$ cat src/rtl/pc_sequencer_if.sv
// pc_sequencer_if -- control/status bundle between the PC sequencer and its
// environment (instruction memory, decoder, address generator).
//   master : drives Start, Mem_ready, Op, Cond, PC_in; observes sequencer outputs
//   slave  : the sequencer itself
interface pc_sequencer_if;
   logic        Start;
   logic        Mem_ready;
   logic [2:0]  Op;
   logic        Cond;
   logic [31:0] PC_in;
   logic        Mem_req;
   logic        IR_load;
   logic        PC_enable;
   logic [1:0]  PC_select;
   logic        INC_select;
   logic [31:0] RA;
   logic        Halted;
   logic        Stack_ovf;
   logic        Stack_unf;

   modport master (
      output Start, Mem_ready, Op, Cond, PC_in,
      input  Mem_req, IR_load, PC_enable, PC_select, INC_select, RA,
             Halted, Stack_ovf, Stack_unf
   );

   modport slave (
      input  Start, Mem_ready, Op, Cond, PC_in,
      output Mem_req, IR_load, PC_enable, PC_select, INC_select, RA,
             Halted, Stack_ovf, Stack_unf
   );
endinterface

$ cat src/rtl/pc_sequencer.sv
// pc_sequencer -- instruction sequencing FSM with a return-address stack.
// Walks IDLE -> FETCH -> DECODE -> EXECUTE -> FETCH ..., issuing fetch
// requests, IR loads and a single PC update strobe per instruction.
// CALL pushes PC_in+1, RET pops; stack overflow/underflow and the HALT op
// park the sequencer in HALT until Reset.
// Ports:
//   Clock  : clock, all state on rising edge
//   Reset  : asynchronous, active-high
//   bus    : pc_sequencer_if.slave (Start/Mem_ready/Op/Cond/PC_in in,
//            Mem_req/IR_load/PC_enable/PC_select/INC_select/RA/status out)
module pc_sequencer #(
   parameter int unsigned STACK_DEPTH = 4
) (
   input logic            Clock,
   input logic            Reset,
   pc_sequencer_if.slave  bus
);

   localparam int unsigned SPW  = $clog2(STACK_DEPTH + 1);
   localparam int unsigned IDXW = $clog2(STACK_DEPTH);
   localparam logic [SPW-1:0] SP_FULL = SPW'(STACK_DEPTH);

   localparam logic [2:0] S_IDLE    = 3'd0;
   localparam logic [2:0] S_FETCH   = 3'd1;
   localparam logic [2:0] S_DECODE  = 3'd2;
   localparam logic [2:0] S_EXECUTE = 3'd3;
   localparam logic [2:0] S_HALT    = 3'd4;

   localparam logic [2:0] OP_BRANCH = 3'b001;
   localparam logic [2:0] OP_JUMP   = 3'b010;
   localparam logic [2:0] OP_CALL   = 3'b011;
   localparam logic [2:0] OP_RET    = 3'b100;
   localparam logic [2:0] OP_HALT   = 3'b111;

   localparam logic [1:0] SEL_RA  = 2'b00;
   localparam logic [1:0] SEL_INC = 2'b01;
   localparam logic [1:0] SEL_ABS = 2'b10;

   logic [2:0]      state, state_nxt;
   logic [2:0]      op_q;
   logic            cond_q;
   logic [SPW-1:0]  sp;
   logic [31:0]     stack [STACK_DEPTH];
   logic            ovf_q, unf_q;
   logic            push, pop, set_ovf, set_unf;
   logic [IDXW-1:0] top_idx, push_idx;

   // sp never exceeds STACK_DEPTH, so the low bits address the slot directly
   assign top_idx  = IDXW'(sp - 1'b1);
   assign push_idx = IDXW'(sp);

   assign bus.RA        = (sp != '0) ? stack[top_idx] : '0;
   assign bus.Halted    = (state == S_HALT);
   assign bus.Stack_ovf = ovf_q;
   assign bus.Stack_unf = unf_q;

   always_comb begin
      state_nxt      = state;
      bus.Mem_req    = 1'b0;
      bus.IR_load    = 1'b0;
      bus.PC_enable  = 1'b0;
      bus.PC_select  = SEL_INC;
      bus.INC_select = 1'b0;
      push           = 1'b0;
      pop            = 1'b0;
      set_ovf        = 1'b0;
      set_unf        = 1'b0;
      case (state)
         S_IDLE: begin
            if (bus.Start) state_nxt = S_FETCH;
         end
         S_FETCH: begin
            bus.Mem_req = 1'b1;
            bus.IR_load = bus.Mem_ready;
            if (bus.Mem_ready) state_nxt = S_DECODE;
         end
         S_DECODE: begin
            state_nxt = S_EXECUTE;
         end
         S_EXECUTE: begin
            state_nxt = S_FETCH;
            case (op_q)
               OP_BRANCH: begin
                  bus.PC_enable  = 1'b1;
                  bus.INC_select = cond_q;
               end
               OP_JUMP: begin
                  bus.PC_enable = 1'b1;
                  bus.PC_select = SEL_ABS;
               end
               OP_CALL: begin
                  if (sp == SP_FULL) begin
                     set_ovf   = 1'b1;
                     state_nxt = S_HALT;
                  end else begin
                     bus.PC_enable = 1'b1;
                     bus.PC_select = SEL_ABS;
                     push          = 1'b1;
                  end
               end
               OP_RET: begin
                  if (sp == '0) begin
                     set_unf   = 1'b1;
                     state_nxt = S_HALT;
                  end else begin
                     bus.PC_enable = 1'b1;
                     bus.PC_select = SEL_RA;
                     pop           = 1'b1;
                  end
               end
               OP_HALT: begin
                  state_nxt = S_HALT;
               end
               default: begin
                  // ALU/NOP and the reserved encodings step by one
                  bus.PC_enable = 1'b1;
               end
            endcase
         end
         S_HALT: begin
            state_nxt = S_HALT;
         end
         default: begin
            state_nxt = S_IDLE;
         end
      endcase
   end

   always_ff @(posedge Clock or posedge Reset) begin
      if (Reset) begin
         state  <= S_IDLE;
         op_q   <= '0;
         cond_q <= 1'b0;
         sp     <= '0;
         ovf_q  <= 1'b0;
         unf_q  <= 1'b0;
         for (int unsigned i = 0; i < STACK_DEPTH; i++) stack[i] <= '0;
      end else begin
         state <= state_nxt;
         if (state == S_DECODE) begin
            op_q   <= bus.Op;
            cond_q <= bus.Cond;
         end
         if (push) begin
            stack[push_idx] <= bus.PC_in + 32'd1;
            sp              <= sp + 1'b1;
         end
         if (pop) sp <= sp - 1'b1;
         if (set_ovf) ovf_q <= 1'b1;
         if (set_unf) unf_q <= 1'b1;
      end
   end

endmodule
$ cat src/flat_wrapper.sv
// flat-port wrapper written by rule: the top's interface ports become plain ports
module pc_sequencer_flat 
#(
   parameter int unsigned STACK_DEPTH = 4
)
  (Clock, Reset, bus_Start, bus_Mem_ready, bus_Op, bus_Cond, bus_PC_in, bus_Mem_req, bus_IR_load, bus_PC_enable, bus_PC_select, bus_INC_select, bus_RA, bus_Halted, bus_Stack_ovf, bus_Stack_unf);
  pc_sequencer_if bus_i ();
  input logic Clock;
  input logic Reset;
  input wire logic [$bits(bus_i.Start)-1:0] bus_Start;
  input wire logic [$bits(bus_i.Mem_ready)-1:0] bus_Mem_ready;
  input wire logic [$bits(bus_i.Op)-1:0] bus_Op;
  input wire logic [$bits(bus_i.Cond)-1:0] bus_Cond;
  input wire logic [$bits(bus_i.PC_in)-1:0] bus_PC_in;
  output wire logic [$bits(bus_i.Mem_req)-1:0] bus_Mem_req;
  output wire logic [$bits(bus_i.IR_load)-1:0] bus_IR_load;
  output wire logic [$bits(bus_i.PC_enable)-1:0] bus_PC_enable;
  output wire logic [$bits(bus_i.PC_select)-1:0] bus_PC_select;
  output wire logic [$bits(bus_i.INC_select)-1:0] bus_INC_select;
  output wire logic [$bits(bus_i.RA)-1:0] bus_RA;
  output wire logic [$bits(bus_i.Halted)-1:0] bus_Halted;
  output wire logic [$bits(bus_i.Stack_ovf)-1:0] bus_Stack_ovf;
  output wire logic [$bits(bus_i.Stack_unf)-1:0] bus_Stack_unf;
  assign bus_i.Start = bus_Start;
  assign bus_i.Mem_ready = bus_Mem_ready;
  assign bus_i.Op = bus_Op;
  assign bus_i.Cond = bus_Cond;
  assign bus_i.PC_in = bus_PC_in;
  assign bus_Mem_req = bus_i.Mem_req;
  assign bus_IR_load = bus_i.IR_load;
  assign bus_PC_enable = bus_i.PC_enable;
  assign bus_PC_select = bus_i.PC_select;
  assign bus_INC_select = bus_i.INC_select;
  assign bus_RA = bus_i.RA;
  assign bus_Halted = bus_i.Halted;
  assign bus_Stack_ovf = bus_i.Stack_ovf;
  assign bus_Stack_unf = bus_i.Stack_unf;
  pc_sequencer #(.STACK_DEPTH(STACK_DEPTH)) u_core (.Clock(Clock), .Reset(Reset), .bus(bus_i));
endmodule
$ cat config.mk
export PLATFORM = asap7
export DESIGN_NAME = pc_sequencer_flat
export DESIGN_NICKNAME = d
export VERILOG_FILES = /design/src/rtl/pc_sequencer_if.sv /design/src/rtl/pc_sequencer.sv /design/src/flat_wrapper.sv
export SDC_FILE = /design/constraint.sdc
export NUM_CORES = 1
export LEC_CHECK = 0
export ABC_AREA = 1
export BUFFER_PORTS_ARGS = -buffer_cell BUFx3_ASAP7_75t_R
export CORE_MARGIN = 1
export CORE_UTILIZATION = 55
export CORNER = BC
export DETAILED_ROUTE_END_ITERATION = 8
export GPL_ROUTABILITY_DRIVEN = 0
export MAX_ROUTING_LAYER = M5
export PLACE_DENSITY = 0.81
export REMOVE_ABC_BUFFERS = 1
export SYNTH_ARGS = -nofsm -noshare
export SYNTH_HDL_FRONTEND = slang
export SYNTH_SLANG_ARGS = --single-unit
$ cat constraint.sdc
# times in ps, capacitances in fF
create_clock -name Clock -period 290 [get_ports Clock]
set_clock_uncertainty 10 [all_clocks]
set_input_delay 58 -clock Clock [delete_from_list [all_inputs] [get_ports Clock]]
set_output_delay 58 -clock Clock [all_outputs]
set_load 2 [all_outputs]
# Word level (Yosys, flattened, before mapping)
# Index checks and enable logic that the tools add are counted.
# op_classes
add_sub_neg	3
order_cmp	3
n_eq_ne	12
muxes	37
n_bitwise	2
reduce_logical	6
# ops
cell	count
128-bit bitwise mux	1
32-bit two-way mux	4
32-bit binary-select mux with 2-bit select	1
32-bit demux with 2-bit select	1
32-bit by 1-bit adder with 32-bit output (second input constant)	1
1-bit two-way mux	18
3-bit two-way mux	6
3-bit case mux with 5 select lines	1
3-bit by 2-bit == test with 1-bit output (second input constant)	4
3-bit == test (second input constant)	4
3-bit case mux with 3 select lines	1
3-bit by 1-bit == test with 1-bit output (second input constant)	2
3-bit >= comparator (second input constant)	2
3-bit zero test	2
2-bit NOT with 3-bit output	2
2-bit case mux with 3 select lines	1
2-bit two-way mux	2
2-bit inequality test (second input constant)	2
3-bit by 1-bit adder with 3-bit output (second input constant)	1
3-bit by 1-bit < comparator with 1-bit output (second input constant)	1
1-bit case mux with 3 select lines	1
3-bit nonzero test	1
3-bit by 1-bit subtractor with 3-bit output (second input constant)	1
2-bit AND reduction	1
other kinds (2)	2
# totals
register_bits	140
in_bits	40
output_inout_bits	41
wordCells	73

# Longest topological paths before layout
# Gate-level depths: netlist of the first run.
# depth
ltp_word	6
ltp_mapped	10
mapped_depth_nobuf	8

# Worst setup path after synthesis of the first run
# Ideal clock, no wire load.
# synth_timing
kind	input -> register
from	input port bus_PC_in[0]
to	register u_core.stack[28] (netlist name)
setup_ps	15.1
t_arrival_ps	202.5
required_time_ps	264.9
path_slack_ps	62.4
stages	8
n_path_buf	1
path_cell_list	BUFx6f > NAND2x1 > NOR2x1 > NAND2x1 > NOR2x1 > NAND3x1 > XOR2x2 > AOI21x1
# synth_via
elab_chain_cells	2
# synth_lines
element	line_no	source
start, declared	flat_wrapper.sv:14	input wire logic [$bits(bus_i.PC_in)-1:0] bus_PC_in;
32-bit by 1-bit adder with 32-bit output	pc_sequencer.sv:145	stack[push_idx] <= bus.PC_in + 32'd1;
128-bit bitwise mux	pc_sequencer.sv:145	
end signal, assigned by index	pc_sequencer.sv:145	
end, declared	pc_sequencer.sv:43	logic [31:0] stack [STACK_DEPTH];
# No other way between the ends.
# A chain may end at the register's enable or synchronous reset.

# Worst setup path in the final report of the first run
# layout_timing
from	register u_core.sp[0]
to	output port bus_RA[7]
# layout_via
elab_chain_cells	6
word_cells_on_any_way	7
classes_between	1 x add/sub; 4 x mux; 1 x bitwise; 1 x reduce/logical
# layout_lines
element	line_no	source
start, declared	pc_sequencer.sv:42	logic [SPW-1:0] sp;
start signal, assigned	pc_sequencer.sv:146	sp <= sp + 1'b1;
start signal, assigned	pc_sequencer.sv:148	if (pop) sp <= sp - 1'b1;
3-bit by 1-bit subtractor with 3-bit output	n/a	
2-bit NOT with 3-bit output (implied by the code)	pc_sequencer.sv:52	assign bus.RA = (sp != '0) ? stack[top_idx] : '0;
32-bit binary-select mux with 2-bit select	pc_sequencer.sv:52	
32-bit two-way mux (implied by the code) (2 in series)	pc_sequencer.sv:52	
32-bit two-way mux *	pc_sequencer.sv:52	
end, declared	flat_wrapper.sv:20	output wire logic [$bits(bus_i.RA)-1:0] bus_RA;
# Every way passes the cells marked *; elsewhere a longest branch is shown, timed or not. The select of a mux whose other input is x is not followed.

==> metrics.md, run 1 <==
| Metric | Value |
|---|---|
| CP required | `222 ps` |
| Post-route ant nets | `0` |
| Reg2Reg Setup Slack | `27 ps` |
| Critical path arrival | `231 ps` |
| Leakage power | `80.4 nW` |
| Slew Viols, Final | `0` |
| Maxcap violations | `0` |
| Final min period | `299 ps` |
| Wl on M2 | `873 µm` |
| CTS tree | `built` |
| Core ar. | `214 µm²` |
| Synthesized area per cell | `0.137 µm²` |
| Unrepaired setup endpoints after global routing | `true` |
| Initial core utilization | `55.9%` |
| Setup ws final | `-8.74 ps` |
| Mapped Area | `120 µm²` |
| Kind of critical path | `flip-flop to output port` |
| Vias/cell | `6.81` |
| Synth warnings | `1` |
| Total Routing Usage GR | `14.6%` |
| M4 WL | `292 µm` |
| Final Setup Violations | `33` |
| Register bit total from synthesis | `140` |
| Row Count | `54` |
| Startpoint type of the worst setup path | `flip-flop` |
| Via Count | `8328` |
| Pwr Total | `3.71 mW` |
| Tcrit/Tclk final | `103%` |
| WL M3 | `1310 µm` |
| Worst slew margin | `57.1%` |
| Hpwl dp | `1720 µm` |
| CTS H-tree depth | `4` |
| CTS buffer count | `17` |
| Die area | `281 µm²` |
| Violated checks | `negative setup slack` |
| Crit. End Element | `output port` |
| Share of cells above drive strength 1 | `29.6%` |
| Worst R2R End | `u_core.stack[113]` |
| Distinct cells, synth | `31` |
| Worst Max-Slew Pin Slew | `137 ps` |
| Clock transition at path regs | `12 ps` |
| Die outline height | `16.8 µm` |
| WL per Instance | `2.07 µm` |
| Die width | `16.8 µm` |
| Inserted Diodes | `0` |
| Non-filler cells, final | `1223` |
| Initial DRC count | `154` |
| Largest net degree at the start of global routing | `52` |
| Port-buffer cells | `80` |
| Placed cell count | `1177` |
| Hold Slack | `2.38 ps` |
| Final hold viol count | `0` |
| Reg2Reg Launch Point | `u_core.state[1]` |
| Fillers | `1058` |
| Worst Hold Class | `input port to asynchronous set/reset pin` |
| Place WS | `25.9 ps` |
| Pwr/cell area | `26100 nW/µm²` |
| Register area share after synthesis | `44.3%` |
| Reg area | `53.1 µm²` |
| Clock Sinks | `140` |
| First-pass GRT wire length | `4020 µm` |
| Cell count after synthesis | `872` |
| Root buf cell | `BUFx4` |
| Max IR drop VDD | `10.4 mV` |
| Clk Latency, worst-skew pair | `62 ps` |
| IO Pins | `81` |
| Vias in the first global route | `7781` |
| Clock Path Buffers | `2` |
| Crit-path max FO | `11` |
| FF-to-FF path depth | `8` |
| Commonest non-fill, non-tap cell in the layout | `INVx1` |
| Area growth, synth to finish | `18.7%` |
| Outcome | `finished, violations left` |
| Most frequent cells in the layout | `INVx1, DFFASRHQNx1, TIEHIx1` |
| Final #Nets | `1143` |
| Multi-input gate area in the final layout | `56.4 µm²` |
| GRT overflow | `0` |
| Number of remaining DRC errors | `0` |
| TritonRoute pass-1 iters | `4` |
| Final WL | `2530 µm` |
| Cts hold-fix bufs | `0` |
| Max Fclk | `3350 MHz` |
## critical path, stage by stage (launching register included)
cell and delay, ps:
DFFASRHQNx1 46, BUFx3 20, BUFx6f 14, NOR2x2 15
BUFx6f 20, AO22x1 21, OA21x2 17, BUFx3 14
## where the power goes
group	leakage (nW)	internal [mW]	switching, mW
sequential	16.5	1.04	0.122
clock	5.20	0.498	0.300
combinational	58.8	0.919	0.826
total	80.4	2.46	1.25
## through the flow
step                      util, %  setup TNS, ps  instance area (µm²)
after floorplan                 -          -7111                  122
after CTS                    66.4           -180                  142
after global placement       62.8              0                  134
after detailed placement     62.8              0                  134
after global routing         66.4           -478                  142
final                        66.4           -217                  142
## metal layers
layer / vias to the layer above / global-route usage, % / share of wire (%)
M7: - / - / 0
M6: 0 / - / 0
M5: 0 / 2.46 / 2.3
M4: 82 / 2.11 / 12
M3: 600 / 23.6 / 52
M2: 4537 / 26.4 / 35
M1: 3109 / - / -
## sequential cells by signal, indices dropped and copies added, names as in the netlist
register	flops
u_core.cond_q	1
u_core.state	3
u_core.op_q	3
u_core.bus.Stack_unf	1
u_core.stack	128
u_core.sp	3
u_core.bus.Stack_ovf	1
## area by class of cell
class	instances	area share, %
Multi-Input combinational cell	532	39.6
Sequential cell	140	37.3
Timing Repair Buffer	116	7.69
Inverter	156	4.94
Tie cell	140	4.30
Clock buffer	25	3.56
Tap cell	108	2.21
Clock inverter	6	0.369
## synthesized netlist by cell type (all sizes together)
| master | instances | area share (%) |
|---|---|---|
| AO22 | 64 | 7.0 |
| NOR2 | 52 | 3.8 |
| AND2 | 95 | 7.0 |
| XNOR2 | 8 | 1.1 |
| OA21 | 36 | 3.1 |
| TIEHI | 1 | 0.037 |
| AND5 | 1 | 0.097 |
| DFFASRHQN | 140 | 44 |
| AND4 | 2 | 0.17 |
| OAI22 | 1 | 0.12 |
| NAND2 | 62 | 4.8 |
| AOI21 | 53 | 5.2 |
| NOR3 | 4 | 0.54 |
| NAND3 | 8 | 1.1 |
| INV | 156 | 5.8 |
| OAI21 | 25 | 2.4 |
| AO21 | 70 | 5.1 |
| AND3 | 28 | 2.1 |
| XOR2 | 23 | 3.1 |
| BUF | 43 | 3.1 |
## cells by family (layout without fill, tap and decap cells)
kind of cell	count (synthesis)	in the layout	share of synthesized area [%]
compound gates	249	249	22.9
xor+xnor	31	31	4.15
buf+inv	199	303	8.93
flops	140	140	44.3
other cells	1	140	0.0365
simple gates	252	252	19.7
## how the worst max path moves through the flow
| stage | cells past startpoint | slack (ps) | from | to |
|---|---|---|---|---|
| detailed placement | 8 | 26 | u_core.sp[0] | u_core.stack[114] |
| global placement | 8 | 31 | u_core.sp[0] | u_core.stack[113] |
| global route | 7 | -17 | u_core.sp[0] | bus_RA[7] |
| finish | 7 | -9 | u_core.sp[0] | bus_RA[7] |
| floorplan | 8 | -47 | u_core.sp[0] | u_core.stack[113] |
| CTS | 8 | -9 | u_core.sp[1] | bus_PC_enable |
## what timing repair did
item                                    in CTS  in global routing
gates resized for setup                     29                  2
gates cloned                                 3                  0
setup buffers                               11                  1
endpoints found under the setup margin      34                 34
pin swaps                                    5                  4
Note: power is estimated with default switching activity, not from simulation.
==> inputs of run 2 (changes only) <==
--- a/config.mk
+++ b/config.mk
@@ -15,6 +15,8 @@
 export MAX_ROUTING_LAYER = M5
 export PLACE_DENSITY = 0.81
 export REMOVE_ABC_BUFFERS = 1
+export SETUP_SLACK_MARGIN = 10.0
 export SYNTH_ARGS = -nofsm -noshare
 export SYNTH_HDL_FRONTEND = slang
 export SYNTH_SLANG_ARGS = --single-unit
+export TNS_END_PERCENT = 1
==> run 2 against run 1 <==
  * The run still ends with negative setup slack unresolved
  * Clock power barely moved
  * Utilization fell by 0.20 points
  * Sequential power barely moved
  * Largest power group unchanged
  * Count of clock-buffer cells in the layout did not move
  * First-iteration DRC count fell by 12%
  * Setup slack improved by 0.051 ps
  * Register-to-register slack barely moved
  * Non-clock buffer count fell by 4
  * Via count fell by 0.31%
  * Die area did not move
  * Sequential share of layout area rose by 0.11 points
  * Wire length fell by 0.12%
==> metrics.md, run 2 (synthesis results as in run 1) <==
| Metric | Value |
|---|---|
| Placed cell count | `1177` |
| Pwr Total | `3.69 mW` |
| Port-buffer cells | `80` |
| Final min period | `299 ps` |
| Slew Viols, Final | `0` |
| IO Pins | `81` |
| Reg2Reg Launch Point | `u_core.state[1]` |
| Tcrit/Tclk final | `103%` |
| Core ar. | `214 µm²` |
| Util after Layout | `66.2%` |
| Final WL | `2530 µm` |
| Worst Hold Class | `input port to asynchronous set/reset pin` |
| GRT overflow | `0` |
| Leakage power | `80.0 nW` |
| WL M3 | `1300 µm` |
| Die outline height | `16.8 µm` |
| Place WS | `25.9 ps` |
| Reg area | `53.1 µm²` |
| Inserted Diodes | `0` |
| Final hold viol count | `0` |
| Violated checks | `negative setup slack` |
| Via Count | `8302` |
| Final #Nets | `1139` |
| Reg with most FFs | `u_core.stack` |
| CTS tree | `built` |
| TNS Setup | `-148 ps` |
| Commonest non-fill, non-tap cell in the layout | `INVx1` |
| Maxcap violations | `0` |
| CTS buffer count | `17` |
| Final Setup Violations | `33` |
| FF-to-FF path depth | `8` |
| Worst R2R End | `u_core.stack[113]` |
| Outcome | `finished, violations left` |
| Number of remaining DRC errors | `0` |
| Unrepaired setup endpoints after global routing | `true` |
| Cts hold-fix bufs | `0` |
| Final instance area | `142 µm²` |
| Max FFs per register | `128` |
| Setup ws final | `-8.69 ps` |
| Die area | `281 µm²` |
| Clock transition at path regs | `12 ps` |
| Initial core utilization | `55.9%` |
| Vias in the first global route | `7751` |
| Startpoint type of the worst setup path | `flip-flop` |
| Reg2Reg Setup Slack | `26 ps` |
| M4 WL | `298 µm` |
| Hpwl dp | `1720 µm` |
| CP required | `222 ps` |
| Post-route ant nets | `0` |
| Worst slew margin | `56.6%` |
| Row Count | `54` |
| Initial DRC count | `135` |
| Hold Slack | `3.08 ps` |
| Die width | `16.8 µm` |
| Pwr/cell area | `26000 nW/µm²` |
| TritonRoute pass-1 iters | `5` |
| Crit-path max FO | `4` |
| Max IR drop VDD | `10.5 mV` |
| Fillers | `1076` |
| Max Fclk | `3350 MHz` |
| Kind of critical path | `flip-flop to output port` |
| Critical path arrival | `231 ps` |
| Area growth, synth to finish | `18.4%` |
| Worst Max-Slew Pin Slew | `139 ps` |
| First-pass GRT wire length | `4010 µm` |
| Crit. End Element | `output port` |
| Clk Latency, worst-skew pair | `62 ps` |
| Clock Sinks | `140` |
| Clock Path Buffers | `2` |
| WL per Instance | `2.07 µm` |
| Multi-input gate area in the final layout | `56.3 µm²` |
| Wl on M2 | `868 µm` |
| Share of cells above drive strength 1 | `29.2%` |
| Non-filler cells, final | `1219` |
| Root buf cell | `BUFx4` |
| Placed cell area | `134 µm²` |
| CTS H-tree depth | `4` |
| Vias/cell | `6.81` |
| Most frequent cells in the layout | `INVx1, DFFASRHQNx1, TIEHIx1` |
| Largest net degree at the start of global routing | `52` |
| Total Routing Usage GR | `14.6%` |
==> run 2: how the worst max path moves through the flow <==
stage	slack, ps	startpoint	end
2_1_floorplan	-47	u_core.sp[0]	u_core.stack[113]
3_3_place_gp	31	u_core.sp[0]	u_core.stack[113]
3_5_place_dp	26	u_core.sp[0]	u_core.stack[114]
4_1_cts	-9	u_core.sp[1]	bus_PC_enable
5_1_grt	-14	u_core.sp[0]	bus_PC_enable
6_report	-9	u_core.sp[0]	bus_PC_enable
==> run 2: repair_timing <==
| action | in CTS | in global routing |
|---|---|---|
| resized for setup | 27 | 1 |
| pin swaps | 11 | 2 |
| setup endpoints to repair | 35 | 34 |
| cloned | 2 | 0 |
| setup buffers | 8 | 1 |
==> run 2: power by group <==
| group | leakage [nW] | total [mW] | internal (mW) | switching, mW |
|---|---|---|---|---|
| clock network | 5.20 | 0.798 | 0.499 | 0.299 |
| logic | 58.4 | 1.72 | 0.903 | 0.821 |
| registers | 16.5 | 1.17 | 1.04 | 0.122 |
==> run 2: layout make-up <==
cell class,instances,share of cell area (%)
multi-input cells,532,39.7
flip-flops and latches,140,37.4
repair buffers,112,7.42
inverters,156,4.97
tie cells,140,4.32
clock buffers,25,3.57
well taps,108,2.22
clock inverters,6,0.370
==> run 2: metal layers <==
layer,track usage (%),share of wire (%),vias up
M4,2.11,12,77
M6,-,0,0
M5,2.46,2.3,0
M2,26.4,34,4505
M3,23.6,51,619
M7,-,0,-
M1,-,-,3101
==> run 2: critical path, stage by stage (launching register included) <==
cell	delay, ps
DFFASRHQNx1	46
BUFx3	21
AND3x4	23
AND2x4	14
AO21x1	20
NOR2x1	13
NAND2x1	10
INVx1	8
BUFx3	14
==> inputs of run 3 (changes only) <==
--- a/config.mk
+++ b/config.mk
@@ -8,12 +8,12 @@
 export ABC_AREA = 1
 export BUFFER_PORTS_ARGS = -buffer_cell BUFx3_ASAP7_75t_R
 export CORE_MARGIN = 1
-export CORE_UTILIZATION = 55
+export CORE_UTILIZATION = 30
 export CORNER = BC
 export DETAILED_ROUTE_END_ITERATION = 8
 export GPL_ROUTABILITY_DRIVEN = 0
 export MAX_ROUTING_LAYER = M5
-export PLACE_DENSITY = 0.81
+export PLACE_DENSITY = 0.52
 export REMOVE_ABC_BUFFERS = 1
 export SETUP_SLACK_MARGIN = 10.0
 export SYNTH_ARGS = -nofsm -noshare
==> run 3 against run 2 <==
  * The flow still finishes with violations (negative setup slack)
  * Critical path type unchanged
  * Setup slack got worse by 3.0 ps
  * Utilization fell by 29 points
  * Cell area rose by 1.7%
==> metrics.md, run 3 (synthesis results as in run 1) <==
| Metric | Value |
|---|---|
| CP required | `222 ps` |
| Number of remaining DRC errors | `0` |
| Most used cell, CP | `BUFx3` |
| IO Pins | `81` |
| Clock Sinks | `140` |
| Final #Nets | `1149` |
| Hpwl dp | `1980 µm` |
| Reg2Reg Launch Point | `u_core.sp[1]` |
| Commonest non-fill, non-tap cell in the layout | `INVx1` |
| Critical path arrival | `234 ps` |
| Final min period | `302 ps` |
| Hold EP | `u_core.cond_q` |
| Final WL | `2960 µm` |
| Inserted Diodes | `0` |
| Root buf cell | `BUFx4` |
| Kind of critical path | `flip-flop to output port` |
| Maxcap violations | `0` |
| Slew Viols, Final | `0` |
| Row Count | `73` |
| Core ar. | `393 µm²` |
| GRT overflow | `0` |
| Die width | `22.0 µm` |
| CTS buffer count | `17` |
| Via Count | `8302` |
| Final Setup Violations | `34` |
| Largest net degree at the start of global routing | `53` |
| Clock Path Buffers | `2` |
| Fillers | `1970` |
| Clk Latency, worst-skew pair | `62 ps` |
| Worst Max-Slew Pin Slew | `155 ps` |
| Internal power | `2.51 mW` |
| Util after Layout | `36.7%` |
| FF-to-FF path depth | `10` |
| Placed cell count | `1219` |
| Area growth, synth to finish | `20.5%` |
| CTS tree | `built` |
| Outcome | `finished, violations left` |
| WL per Instance | `2.33 µm` |
| Die outline height | `22.0 µm` |
| Final hold viol count | `0` |
| Setup ws final | `-11.7 ps` |
| Tcrit/Tclk final | `104%` |
| Cts hold-fix bufs | `0` |
| Pwr/cell area | `26200 nW/µm²` |
| Max stage delay on crit path | `47 ps` |
| Crit-path leading delay family | `buffers and inverters` |
| Share of cells above drive strength 1 | `31.1%` |
| Crit-path max FO | `16` |
| Unrepaired setup endpoints after global routing | `true` |
| Crit-path cells | `BUFx3, NOR2x1, BUFx3, AO22x1, OA21x2, BUFx3` |
| Initial DRC count | `168` |
| TritonRoute pass-1 iters | `6` |
| Worst Hold Class | `input port to flip-flop` |
| First-pass GRT wire length | `4390 µm` |
| Final instance area | `144 µm²` |
| Slowest cell on crit path | `DFFASRHQNx1` |
| Switch share | `33.6%` |
| Non-filler cells, final | `1268` |
| Max FFs per register | `128` |
| Psw | `1.27 mW` |
| Initial core utilization | `30.5%` |
| Reg2Reg Setup Slack | `32 ps` |
| Combinational power share | `48.2%` |
| Cells on Worst Hold Path | `3` |
| Violated checks | `negative setup slack` |
| Max IR drop VDD | `5.93 mV` |
| TNS Setup | `-287 ps` |
| Total Routing Usage GR | `9.69%` |
| Startpoint type of the worst setup path | `flip-flop` |
| Max Fclk | `3310 MHz` |
| CP Buf/Inv Count | `3` |
| Post-route ant nets | `0` |
| Vias/cell | `6.55` |
| Leakage power | `81.6 nW` |
| Sequential share of power | `30.8%` |
| Placed cell area | `136 µm²` |
| Vias in the first global route | `7442` |
| Clock transition at path regs | `11 ps` |
| Hold path start | `bus_Cond` |
| Port-buffer cells | `80` |
| CTS H-tree depth | `4` |
| Most frequent cells in the layout | `INVx1, DFFASRHQNx1, TIEHIx1` |
| Worst slew margin | `51.7%` |
| Reg with most FFs | `u_core.stack` |
| Die area | `483 µm²` |
| Worst R2R End | `u_core.stack[25]` |
| Clk pwr share | `20.9%` |
| Crit. End Element | `output port` |
## run 3: layout make-up
class                           instances  area [µm²]  share of cell area [%]
Clock buffer                           29        5.29                    3.67
Sequential cell                       140        53.1                    36.8
Tie cell                              140        6.12                    4.24
Multi-Input combinational cell        533        56.7                    39.3
Tap cell                              146        4.26                    2.95
Clock inverter                          3       0.219                   0.152
Timing Repair Buffer                  121        11.6                    8.04
Inverter                              156        7.03                    4.87
## run 3: repair_timing
action | 4_1_cts | 5_1_grt
endpoints found under the setup margin | 35 | 35
pin swaps | 6 | 18
resized for setup | 9 | 29
gates cloned | 1 | 2
setup buffers | 8 | 6
## run 3: tightest hold or removal path: stages
cell and delay, ps:
BUFx3 10, AND3x1 10, AO21x1 12
## run 3: worst max-delay path by stage
stage                 startpoint                 to  slack (ps)  cells past startpoint
global route        u_core.sp[0]      bus_PC_enable         -22                      8
global placement    u_core.sp[1]      bus_PC_enable          32                      8
finish              u_core.sp[0]         bus_RA[28]         -12                      6
CTS                 u_core.sp[1]         bus_RA[23]         -17                      7
detailed placement  u_core.sp[1]      bus_PC_enable          30                      8
floorplan           u_core.sp[0]  u_core.stack[113]         -47                      8
## run 3: stage by stage
step / setup slack [ps] / total power, mW / hold WS [ps]
4_1_cts: -17.1 / 3.73 / 3.19
3_3_place_gp: 32.0 / 2.87 / 27.9
5_1_grt: -22.5 / 3.92 / 3.26
2_1_floorplan: -47.4 / 2.40 / 27.0
6_report: -11.7 / 3.77 / 6.59
3_5_place_dp: 30.3 / 2.87 / 28.2
## run 3: routing by layer
layer  up-vias  wire length, µm  GRT usage [%]
M3         376             1390           14.3
M5           0               62           1.76
M1        3123                -              -
M7           -                0              -
M6           0                0              -
M4          55              190           1.69
M2        4748             1320           18.6
## run 3: power by group through the flow
stage	Clock [mW]	Sequential, mW	Combinational, mW
global placement	0	1.18	1.68
finish	0.790	1.16	1.82
CTS	0.802	1.17	1.76
detailed placement	0	1.18	1.69
global route	0.824	1.18	1.92
floorplan	0	1.18	1.22
